`src/rtl/bounce_gen.sv`:
```
// Contact-bounce emulator: turns a clean requested level into a deterministic
// noisy waveform, then settles and holds the requested level for a fixed time.
module bounce_gen #(
  parameter int unsigned SETTLE_CYC = 400,
  parameter int unsigned HOLD_CYC   = 100,
  parameter int unsigned GAP_W      = 4,
  parameter logic [15:0] LFSR_SEED  = 16'hACE1
) (
  input  logic clk,
  input  logic reset,
  input  logic in,
  output logic out,
  output logic busy,
  output logic done
);

  localparam int unsigned WinW  = $clog2(SETTLE_CYC + 1);
  localparam int unsigned HoldW = (HOLD_CYC > 1) ? $clog2(HOLD_CYC) : 1;
  localparam int unsigned GapW  = GAP_W + 1;

  localparam logic [WinW-1:0]  WinLoad  = WinW'(SETTLE_CYC - 1);
  localparam logic [HoldW-1:0] HoldLoad = HoldW'(HOLD_CYC - 1);
  // An all-zero seed would lock the LFSR, so it is replaced by 1.
  localparam logic [15:0] SeedEff  = (LFSR_SEED == 16'h0000) ? 16'h0001 : LFSR_SEED;
  // Galois taps for x^16 + x^14 + x^13 + x^11 + 1 (right-shifting form).
  localparam logic [15:0] LfsrTaps = 16'hB400;

  typedef enum logic [1:0] {
    StIdle,
    StBounce,
    StHold
  } state_e;

  state_e           state_q, state_d;
  logic             target_q, target_d;
  logic [WinW-1:0]  win_cnt_q, win_cnt_d;
  logic [GapW-1:0]  gap_cnt_q, gap_cnt_d;
  logic [HoldW-1:0] hold_cnt_q, hold_cnt_d;
  logic [15:0]      lfsr_q, lfsr_d;
  logic             out_q, out_d;
  logic             busy_q, busy_d;
  logic             done_q, done_d;
  logic [GapW-1:0]  gap_reload;

  // Gap length 1..2^GAP_W drawn from the LFSR value before this edge's advance.
  assign gap_reload = {1'b0, lfsr_q[GAP_W-1:0]} + GapW'(1);

  // LFSR next value; it free-runs whenever reset is low.
  always_comb begin
    lfsr_d = lfsr_q >> 1;
    if (lfsr_q[0]) begin
      lfsr_d = lfsr_d ^ LfsrTaps;
    end
  end

  // Next-state and registered-output logic for IDLE / BOUNCE / HOLD.
  always_comb begin
    state_d    = state_q;
    target_d   = target_q;
    win_cnt_d  = win_cnt_q;
    gap_cnt_d  = gap_cnt_q;
    hold_cnt_d = hold_cnt_q;
    out_d      = out_q;
    busy_d     = busy_q;
    done_d     = 1'b0;

    unique case (state_q)
      StIdle: begin
        busy_d = 1'b0;
        if (in != out_q) begin
          state_d   = StBounce;
          target_d  = in;
          win_cnt_d = WinLoad;
          out_d     = ~out_q;
          gap_cnt_d = gap_reload;
          busy_d    = 1'b1;
        end
      end

      StBounce: begin
        busy_d = 1'b1;
        if (win_cnt_q == '0) begin
          out_d      = target_q;
          hold_cnt_d = HoldLoad;
          state_d    = StHold;
        end else begin
          if (gap_cnt_q == GapW'(1)) begin
            out_d     = ~out_q;
            gap_cnt_d = gap_reload;
          end else begin
            gap_cnt_d = gap_cnt_q - GapW'(1);
          end
          // A new request restarts the window instead of counting it down.
          if (in != target_q) begin
            target_d  = in;
            win_cnt_d = WinLoad;
          end else begin
            win_cnt_d = win_cnt_q - WinW'(1);
          end
        end
      end

      StHold: begin
        busy_d = 1'b1;
        if (hold_cnt_q == '0) begin
          done_d  = 1'b1;
          busy_d  = 1'b0;
          state_d = StIdle;
        end else begin
          hold_cnt_d = hold_cnt_q - HoldW'(1);
        end
      end

      default: begin
        state_d = StIdle;
      end
    endcase
  end

  // State and output registers with synchronous active-high reset.
  always_ff @(posedge clk) begin
    if (reset) begin
      state_q    <= StIdle;
      target_q   <= 1'b0;
      win_cnt_q  <= '0;
      gap_cnt_q  <= '0;
      hold_cnt_q <= '0;
      lfsr_q     <= SeedEff;
      out_q      <= 1'b0;
      busy_q     <= 1'b0;
      done_q     <= 1'b0;
    end else begin
      state_q    <= state_d;
      target_q   <= target_d;
      win_cnt_q  <= win_cnt_d;
      gap_cnt_q  <= gap_cnt_d;
      hold_cnt_q <= hold_cnt_d;
      lfsr_q     <= lfsr_d;
      out_q      <= out_d;
      busy_q     <= busy_d;
      done_q     <= done_d;
    end
  end

  assign out  = out_q;
  assign busy = busy_q;
  assign done = done_q;

endmodule
```
`config.mk`:
```
export PLATFORM = asap7
export DESIGN_NAME = bounce_gen
export DESIGN_NICKNAME = d
export VERILOG_FILES = /design/src/rtl/bounce_gen.sv
export SDC_FILE = /design/constraint.sdc
export NUM_CORES = 1
export LEC_CHECK = 0
export ABC_CLOCK_PERIOD_IN_PS = 290
export BUFFER_PORTS_ARGS = -buffer_cell BUFx2_ASAP7_75t_R
export CORE_MARGIN = 1
export CORE_UTILIZATION = 30
export CORNER = TC
export CTS_CLUSTER_SIZE = 12
export DETAILED_ROUTE_END_ITERATION = 12
export PLACE_DENSITY = 0.45
export SKIP_CTS_REPAIR_TIMING = 1
export SLEW_MARGIN = 20
export SYNTH_ARGS = -nofsm -noshare
export SYNTH_HDL_FRONTEND = slang
export SYNTH_SLANG_ARGS = --single-unit
```
`constraint.sdc`:
```
# times in ps, capacitances in fF
create_clock -name clk -period 290 [get_ports clk]
set_input_delay 43.5 -clock clk [delete_from_list [all_inputs] [get_ports clk]]
set_output_delay 43.5 -clock clk [all_outputs]
set_load 5 [all_outputs]
```
==> results.sh, run 1 <==
export IMPL_outcome="completed"
export IMPL_fp_row_count=36
export IMPL_hold_violations=0
export IMPL_rsz0062_at_grt="no"
export IMPL_cpMostUsedCell="AND5x2"
export IMPL_fin_crit_ps=275
export IMPL_drv_slew=0
export IMPL_die_area_um2=141
export IMPL_synth_top_area_share_pct=42.7
export IMPL_internal_power_mw=0.414
export IMPL_nFillCells=445
export IMPL_synth_seq_cells=43
export IMPL_max_freq_mhz=3640
export IMPL_p_sw_mw=0.255
export IMPL_cts_buffer_depth=2
export IMPL_slowest_delay_ps=74
export IMPL_power_frac_clock_pct=13.2
export IMPL_antenna_left=0
export IMPL_initialDrtViolationCount=25
export IMPL_clk_latency_ps=58
export IMPL_via_count=1816
export IMPL_critPathArrivalTime_ps=320
export IMPL_p_total_mw=0.669
export IMPL_worstSetupPathType="reg -> reg"
export IMPL_cts_tree="done"
export IMPL_vdd_drop_max_uv=4100
export IMPL_synth_avg_cell_area_um2=0.138
export IMPL_grtUsageTotal_pct=4.40
export IMPL_synth_flop_cell="DFFHQNx1"
export IMPL_insertedDiodeCount=0
export IMPL_syn_nets=216
export IMPL_vias_per_cell=6.09
export IMPL_syn_inst=213
export IMPL_syn_to_final_growth_pct=11.0
export IMPL_yosysWarnings=1
export IMPL_mostFrequentLayoutCells="DFFHQNx1 (43), INVx1 (25), NAND2x1 (18)"
export IMPL_drv_cap=0
export IMPL_final_setup_tns_ps=0
export IMPL_hpwl_um=332
export IMPL_cts_sinks=43
export IMPL_die_w_um=11.9
export IMPL_finalCritPeriodShare_pct=94.7
export IMPL_slew_headroom_pct=71.4
export IMPL_post_synth_num_cell_types=31
export IMPL_power_density_nw_per_um2=20600
export IMPL_synthArstFlopShare_pct=0
export IMPL_cp_end_kind="flop"
export IMPL_yosys_top_cells_area="DFFHQNx1 (43%), NAND2x1 (5.4%), AND3x1 (4.2%)"
export IMPL_grt_max_degree=18
export IMPL_wl_per_cell_um=1.59
export IMPL_cpMaxStageDelayCell="DFFHQNx1"
export IMPL_synth_area_leader_cell="DFFHQNx1"
export IMPL_setup_slack_ps=15.5
export IMPL_p_seq_share_pct=40.5
export IMPL_overflow=0
export IMPL_routed_wl_um=475
export IMPL_sw_frac_of_total_pct=38.1
export IMPL_syn_area_um2=29.4
export IMPL_initial_core_util_pct=30.7
export IMPL_place_congestion=0.511
export IMPL_p_leak_nw=25.2
export IMPL_grt_pass1_wl_um=788
export IMPL_clk_pin_slew_ps=44
export IMPL_drt_pass1_iterations=3
export IMPL_drc=0
export IMPL_startpoint_type="flop"
export IMPL_crit_fanout=7
export IMPL_required_ps=335
export IMPL_htreeDepth=2
export IMPL_p_comb_share_pct=46.3
export IMPL_cts_buffers=5
export IMPL_ys_seq_area_share_pct=42.7
export IMPL_cts_root_buf="BUFx2"
export IMPL_finalClockSkew_ps=6.81
export IMPL_grt_pass1_vias=1663
export IMPL_layout_commonest_cell="DFFHQNx1"
export IMPL_die_height_um=11.9
export IMPL_tightestPinTransition_ps=91.5
export IMPL_nets=228
export IMPL_drive_above_1_share_pct=27.4
export IMPL_min_path_type="in -> reg"
export IMPL_path_cells="AND5x2 > AND5x2 > OR2x2 > OA211x2 > OA21x2"
export IMPL_core_area_um2=95.5
export IMPL_preCtsSetupSlack_ps=19.3
export IMPL_portBuffers=5
export IMPL_pin_count=6
export IMPL_finalHoldWorstSlack_ps=16.5
export IMPL_finalSetupViolCount=0
==> Yosys cell counts (2+ instances only) <==
cell and instances:
DFFHQNx1 43, INVx1 25, NAND2x1 18, AND3x1 14, AO21x1 13, AND2x2 11
NOR2x1 11, OR3x1 8, BUFx2 7, OA211x2 7, AND4x1 6, AOI211x1 5
AOI21x1 5, XNOR2x2 5, XOR2x2 5, OAI21x1 4, AO221x1 3, AO32x1 3
BUFx3 3, OA21x2 3, AND5x2 2, AO33x2 2, OR2x2 2
==> per-stage QoR <==
stage | utilization, % | instances | area (um^2)
final | 34.1 | 298 | 32.6
after global routing | 34.1 | 298 | 32.6
after CTS | 34.1 | 298 | 32.6
after detailed placement | 33.4 | 290 | 31.9
after global placement | 33.4 | 290 | 31.9
after floorplan | - | 213 | 29.3
==> final timing paths <==
check | startpoint | to | slack (ps) | cells after the start
setup / recovery | win_cnt_q[4]$_SDFFE_PP0P_ | hold_cnt_q[5]$_SDFFE_PP0P_ | 15 | 5
hold / removal | in | target_q$_SDFFE_PP0P_ | 16 | 2
setup reg to reg | win_cnt_q[4]$_SDFFE_PP0P_ | hold_cnt_q[5]$_SDFFE_PP0P_ | 15 | 5
hold reg to reg | lfsr_q[8]$_SDFF_PP0_ | lfsr_q[7]$_SDFF_PP1_ | 45 | 1
==> sequential cells by signal (all words and copies together), names as in the netlist <==
name        flops
target_q        1
done            1
out             1
win_cnt_q       9
state_q         2
hold_cnt_q      7
lfsr_q         16
gap_cnt_q       5
busy            1
==> worst max-delay path, delay by kind of cell (launching register included) <==
family	cells	cell delay [ps]
AND/OR/NAND/NOR	3	137
flip-flops	1	74
AO/OA/AOI/OAI	2	51
==> power by group through the flow <==
| stage | Sequential [mW] | Combinational [mW] | Clock (mW) |
|---|---|---|---|
| after floorplan | 0.277 | 0.269 | 0 |
| after global placement | 0.280 | 0.312 | 0 |
| after detailed placement | 0.280 | 0.311 | 0 |
| after CTS | 0.271 | 0.312 | 0.0919 |
| after global routing | 0.274 | 0.327 | 0.0968 |
| final | 0.271 | 0.310 | 0.0883 |
==> final cells by class <==
| type | instances | area [um^2] | area share (%) |
|---|---|---|---|
| clock buffer | 5 | 0.365 | 1.12 |
| clock inverter | 3 | 0.292 | 0.895 |
| inverter | 25 | 1.09 | 3.36 |
| multi-input combinational | 134 | 14.8 | 45.4 |
| sequential | 43 | 12.5 | 38.5 |
| tap | 72 | 2.10 | 6.45 |
| timing repair buffer | 16 | 1.39 | 4.25 |
==> kinds of logic (layout without fill, tap and decap cells) <==
logic type,count (synthesis),after routing,share of synthesized area [%]
flip-flops,43,43,42.7
AND/OR/NAND/NOR,74,74,24.1
buffers and inverters,36,49,6.86
XOR/XNOR,10,10,5.46
AO/OA/AOI/OAI,50,50,20.9
==> metal layers <==
layer	GRT usage, %	wire length (um)
M4	1.33	18
M2	10.8	228
M6	0	0
M3	8.34	222
M7	0	0
M5	1.02	6
Note: power is estimated with default switching activity, not from simulation.
==> inputs of run 2 (changes only) <==
Settings changed: CORE_UTILIZATION 30 to 47, PLACE_DENSITY 0.45 to 0.63.
==> results.sh, run 2 (synthesized netlist as in run 1, its figures left out) <==
export IMPL_outcome="completed"
export IMPL_crit_fanout=7
export IMPL_reg_largest_list="lfsr_q x16, win_cnt_q x9, hold_cnt_q x7"
export IMPL_place_congestion=0.553
export IMPL_die_area_um2=98.0
export IMPL_antenna_left=0
export IMPL_dp_cells=275
export IMPL_fin_crit_ps=272
export IMPL_largest_reg_flops=16
export IMPL_cts_root_buf="BUFx2"
export IMPL_drive_above_1_share_pct=27.9
export IMPL_pin_count=6
export IMPL_fp_row_count=28
export IMPL_tightestPinTransition_ps=110
export IMPL_portBuffers=5
export IMPL_critPathArrivalTime_ps=318
export IMPL_syn_to_final_growth_pct=10.5
export IMPL_drt_m2_wl_um=187
export IMPL_hold_violations=0
export IMPL_max_freq_mhz=3680
export IMPL_min_path_type="in -> reg"
export IMPL_slowest_delay_ps=73
export IMPL_cpMostUsedCell="AND5x2"
export IMPL_drv_slew=0
export IMPL_setup_slack_ps=18.0
export IMPL_slew_headroom_pct=65.7
export IMPL_core_area_um2=59.2
export IMPL_initialDrtViolationCount=41
export IMPL_clk_pin_slew_ps=38
export IMPL_vdd_drop_max_uv=4010
export IMPL_r2r_setup_slack_ps=18
export IMPL_cpMaxStageDelayCell="DFFHQNx1"
export IMPL_die_w_um=9.90
export IMPL_preCtsSetupSlack_ps=8.34
export IMPL_p_leak_nw=25.9
export IMPL_wl_per_cell_um=1.56
export IMPL_rsz0062_at_grt="no"
export IMPL_mostFrequentLayoutCells="DFFHQNx1 (43), INVx1 (25), NAND2x1 (18)"
export IMPL_cts_tree="done"
export IMPL_hpwl_um=315
export IMPL_layout_commonest_cell="DFFHQNx1"
export IMPL_grt_max_degree=18
export IMPL_cts_buffers=5
export IMPL_final_setup_tns_ps=0
export IMPL_p_total_mw=0.688
export IMPL_htreeDepth=2
export IMPL_finalCritPeriodShare_pct=93.8
export IMPL_required_ps=336
export IMPL_drt_pass1_iterations=3
export IMPL_finalHoldWorstSlack_ps=20.7
export IMPL_power_density_nw_per_um2=21200
export IMPL_cts_buffer_depth=2
export IMPL_drc=0
export IMPL_initial_core_util_pct=49.6
export IMPL_nets=229
export IMPL_finalSetupViolCount=0
export IMPL_grt_pass1_wl_um=743
export IMPL_stdcell_count=282
export IMPL_vias_per_cell=6.49
export IMPL_regMostFlops="lfsr_q"
export IMPL_finalClockSkew_ps=6.53
export IMPL_clk_latency_ps=56
export IMPL_worstSetupPathType="reg -> reg"
export IMPL_cp_end_kind="flop"
export IMPL_drv_cap=0
export IMPL_path_cells="AND5x2 > AND5x2 > OR2x2 > OA211x2 > OA21x2"
export IMPL_via_count=1829
export IMPL_cts_sinks=43
export IMPL_die_height_um=9.90
export IMPL_grtUsageTotal_pct=5.69
export IMPL_routed_wl_um=439
export IMPL_routed_wl_m4_um=24
export IMPL_wl_m3_um=218
export IMPL_nFillCells=325
export IMPL_grt_pass1_vias=1727
export IMPL_startpoint_type="flop"
export IMPL_insertedDiodeCount=0
export IMPL_overflow=0
==> run 2: routing by layer <==
metal  global-route usage, %  vias up  part of all wire, %
M7                         0        -                    0
M6                         0        0                    0
M5                      1.59        0                  1.8
M4                      1.49        9                  5.5
M3                      11.9       68                   50
M2                      12.7      995                   43
M1                         -      757                    -
==> run 2: area by class of cell <==
type | instances | area (um^2) | share of cell area, %
repair buffers | 17 | 1.47 | 4.54
clock buffers | 6 | 0.802 | 2.47
well taps | 56 | 1.63 | 5.04
flip-flops and latches | 43 | 12.5 | 38.7
inverters | 25 | 1.09 | 3.37
multi-input cells | 134 | 14.8 | 45.7
clock inverters | 1 | 0.0729 | 0.225
==> run 2: critical path: cells and delay by family, from the launching register on <==
| kind | cells | cell delay (ps) |
|---|---|---|
| AO/OA/AOI/OAI | 2 | 52 |
| flip-flops | 1 | 73 |
| AND/OR/NAND/NOR | 3 | 138 |
==> run 2: path summary, 6_finish.rpt <==
path | start | endpoint | depth (start not counted)
worst max register to register | win_cnt_q[4]$_SDFFE_PP0P_ | hold_cnt_q[5]$_SDFFE_PP0P_ | 5
worst min register to register | lfsr_q[8]$_SDFF_PP0_ | lfsr_q[7]$_SDFF_PP1_ | 1
worst max-delay path | win_cnt_q[4]$_SDFFE_PP0P_ | hold_cnt_q[5]$_SDFFE_PP0P_ | 5
worst min-delay path | in | target_q$_SDFFE_PP0P_ | 2
==> run 2: power breakdown <==
group | internal (mW) | switching (mW) | total, mW
sequential | 0.234 | 0.0326 | 0.267
clock | 0.0532 | 0.0568 | 0.110
combinational | 0.155 | 0.157 | 0.311
==> run 2: metrics by stage <==
step / util (%) / instance area, um^2
global placement: 53.3 / 31.5
CTS: 54.8 / 32.4
detailed placement: 53.3 / 31.5
floorplan: - / 29.3
global route: 54.8 / 32.4
finish: 54.8 / 32.4
==> inputs of run 3 (changes only) <==
Settings changed: ABC_CLOCK_PERIOD_IN_PS 290 to 320, CTS_BUF_LIST from default to BUFx2_ASAP7_75t_R BUFx4_ASAP7_75t_R BUFx8_ASAP7_75t_R.
Clock period 290 ps to 320 ps, I/O delays scaled along.
==> results.sh, run 3 (synthesized netlist as in run 1, its figures left out) <==
export IMPL_outcome="completed"
export IMPL_worstHoldPathCells=2
export IMPL_finalHoldWorstSlack_ps=22.1
export IMPL_setup_slack_ps=16.1
export IMPL_drt_pass1_iterations=4
export IMPL_hold_path_endpoint="target_q$_SDFFE_PP0P_"
export IMPL_via_count=1802
export IMPL_cts_buffer_depth=2
export IMPL_critPathTopFamily="compound AO/OA/AOI/OAI gates"
export IMPL_grt_max_degree=18
export IMPL_rsz0062_at_grt="no"
export IMPL_drv_slew=0
export IMPL_max_freq_mhz=3290
export IMPL_regMostFlops="lfsr_q"
export IMPL_place_congestion=0.550
export IMPL_rr_worst_depth=5
export IMPL_final_setup_tns_ps=0
export IMPL_mostFrequentLayoutCells="DFFHQNx1 (43), INVx1 (25), NAND2x1 (18)"
export IMPL_grt_pass1_vias=1702
export IMPL_nets=222
export IMPL_grt_pass1_wl_um=760
export IMPL_finalSetupViolCount=0
export IMPL_portBuffers=5
export IMPL_finalClockSkew_ps=5.39
export IMPL_routed_wl_um=428
export IMPL_p_total_mw=0.589
export IMPL_cp_end_kind="flop"
export IMPL_hpwl_um=300
export IMPL_die_area_um2=98.0
export IMPL_reg2reg_to="gap_cnt_q[1]$_SDFFE_PP0P_"
export IMPL_drc=0
export IMPL_r2r_setup_slack_ps=16
export IMPL_largest_reg_flops=16
export IMPL_slew_headroom_pct=64.9
export IMPL_reg_largest_list="lfsr_q x16, win_cnt_q x9, hold_cnt_q x7"
export IMPL_hp_start="in"
export IMPL_cts_root_buf="BUFx2"
export IMPL_fp_row_count=28
export IMPL_initial_core_util_pct=49.6
export IMPL_core_area_um2=59.2
export IMPL_initialDrtViolationCount=12
export IMPL_post_dp_cell_area_um2=30.9
export IMPL_fin_crit_ps=304
export IMPL_grtUsageTotal_pct=5.88
export IMPL_startpoint_type="flop"
export IMPL_preCtsSetupSlack_ps=22.8
export IMPL_cts_buffers=5
export IMPL_r2r_start="win_cnt_q[1]$_SDFFE_PP0P_"
export IMPL_crit_fanout=15
export IMPL_drive_above_1_share_pct=25.5
export IMPL_cts_sinks=43
export IMPL_min_path_type="in -> reg"
export IMPL_critPathArrivalTime_ps=349
export IMPL_hold_violations=0
export IMPL_overflow=0
export IMPL_cts_tree="done"
export IMPL_p_leak_nw=24.3
export IMPL_power_density_nw_per_um2=18700
export IMPL_vias_per_cell=6.53
export IMPL_syn_to_final_growth_pct=7.40
export IMPL_die_w_um=9.90
export IMPL_vdd_drop_max_uv=3490
export IMPL_required_ps=365
export IMPL_die_height_um=9.90
export IMPL_layout_commonest_cell="DFFHQNx1"
export IMPL_slowest_delay_ps=73
export IMPL_pin_count=6
export IMPL_worstSetupPathType="reg -> reg"
export IMPL_insertedDiodeCount=0
export IMPL_clk_latency_ps=56
export IMPL_antenna_left=0
export IMPL_nFillCells=304
export IMPL_wl_per_cell_um=1.55
export IMPL_drv_cap=0
export IMPL_tightestPinTransition_ps=112
export IMPL_cpMaxStageDelayCell="DFFHQNx1"
export IMPL_htreeDepth=2
export IMPL_path_buf_inv=0
export IMPL_fin_area_um2=31.5
export IMPL_clk_pin_slew_ps=44
export IMPL_finalCritPeriodShare_pct=95.0
export IMPL_path_cells="AND3x1 > NAND3x1 > AOI22x1 > AO221x1 > OA211x2"
run 3: cell count changes in the layout (fill, tap and decap cells not counted), sizes merged:
cell / previous run / this run
BUF: 23 / 15
INV: 26 / 28
run 3: area by class of cell:
type | instances | area, um^2 | share of cell area, %
multi-input combinational | 134 | 14.8 | 46.9
sequential | 43 | 12.5 | 39.8
tap | 56 | 1.63 | 5.18
inverter | 25 | 1.09 | 3.47
timing repair buffer | 10 | 0.802 | 2.54
clock buffer | 5 | 0.365 | 1.16
clock inverter | 3 | 0.292 | 0.925
run 3: routing by layer:
layer	part of all wire, %	track usage, %	wire length, um
M2	43	13.6	182
M6	0	0	0
M4	6.3	1.78	27
M7	0	0	0
M3	49	11.6	211
M5	1.4	1.64	6
run 3: worst max path at each step:
stage | startpoint | endpoint | slack (ps) | cells after the start
6_report | win_cnt_q[1]$_SDFFE_PP0P_ | gap_cnt_q[1]$_SDFFE_PP0P_ | 16 | 5
3_3_place_gp | win_cnt_q[1]$_SDFFE_PP0P_ | gap_cnt_q[1]$_SDFFE_PP0P_ | 29 | 5
3_5_place_dp | win_cnt_q[1]$_SDFFE_PP0P_ | gap_cnt_q[1]$_SDFFE_PP0P_ | 23 | 5
2_1_floorplan | win_cnt_q[3]$_SDFFE_PP0P_ | hold_cnt_q[5]$_SDFFE_PP0P_ | 41 | 6
5_1_grt | win_cnt_q[1]$_SDFFE_PP0P_ | gap_cnt_q[1]$_SDFFE_PP0P_ | 6 | 5
4_1_cts | win_cnt_q[1]$_SDFFE_PP0P_ | gap_cnt_q[1]$_SDFFE_PP0P_ | 20 | 5
run 3: power breakdown:
group	switching [mW]	internal (mW)	leakage (nW)
clock network	0.0582	0.0218	0.699
logic	0.135	0.128	14.0
registers	0.0332	0.212	9.66
run 3: metrics by stage:
stage          utilization (%)  std cells
6_report                  53.3        276
5_1_grt                   53.3        276
4_1_cts                   53.3        276
3_5_place_dp              52.1        268
3_3_place_gp              52.1        268
2_1_floorplan                -        213
run 3: worst reg2reg max path, stage by stage, from the launching register on:
cell	delay, ps
DFFHQNx1	73
AND3x1	63
NAND3x1	27
AOI22x1	59
AO221x1	44
OA211x2	26
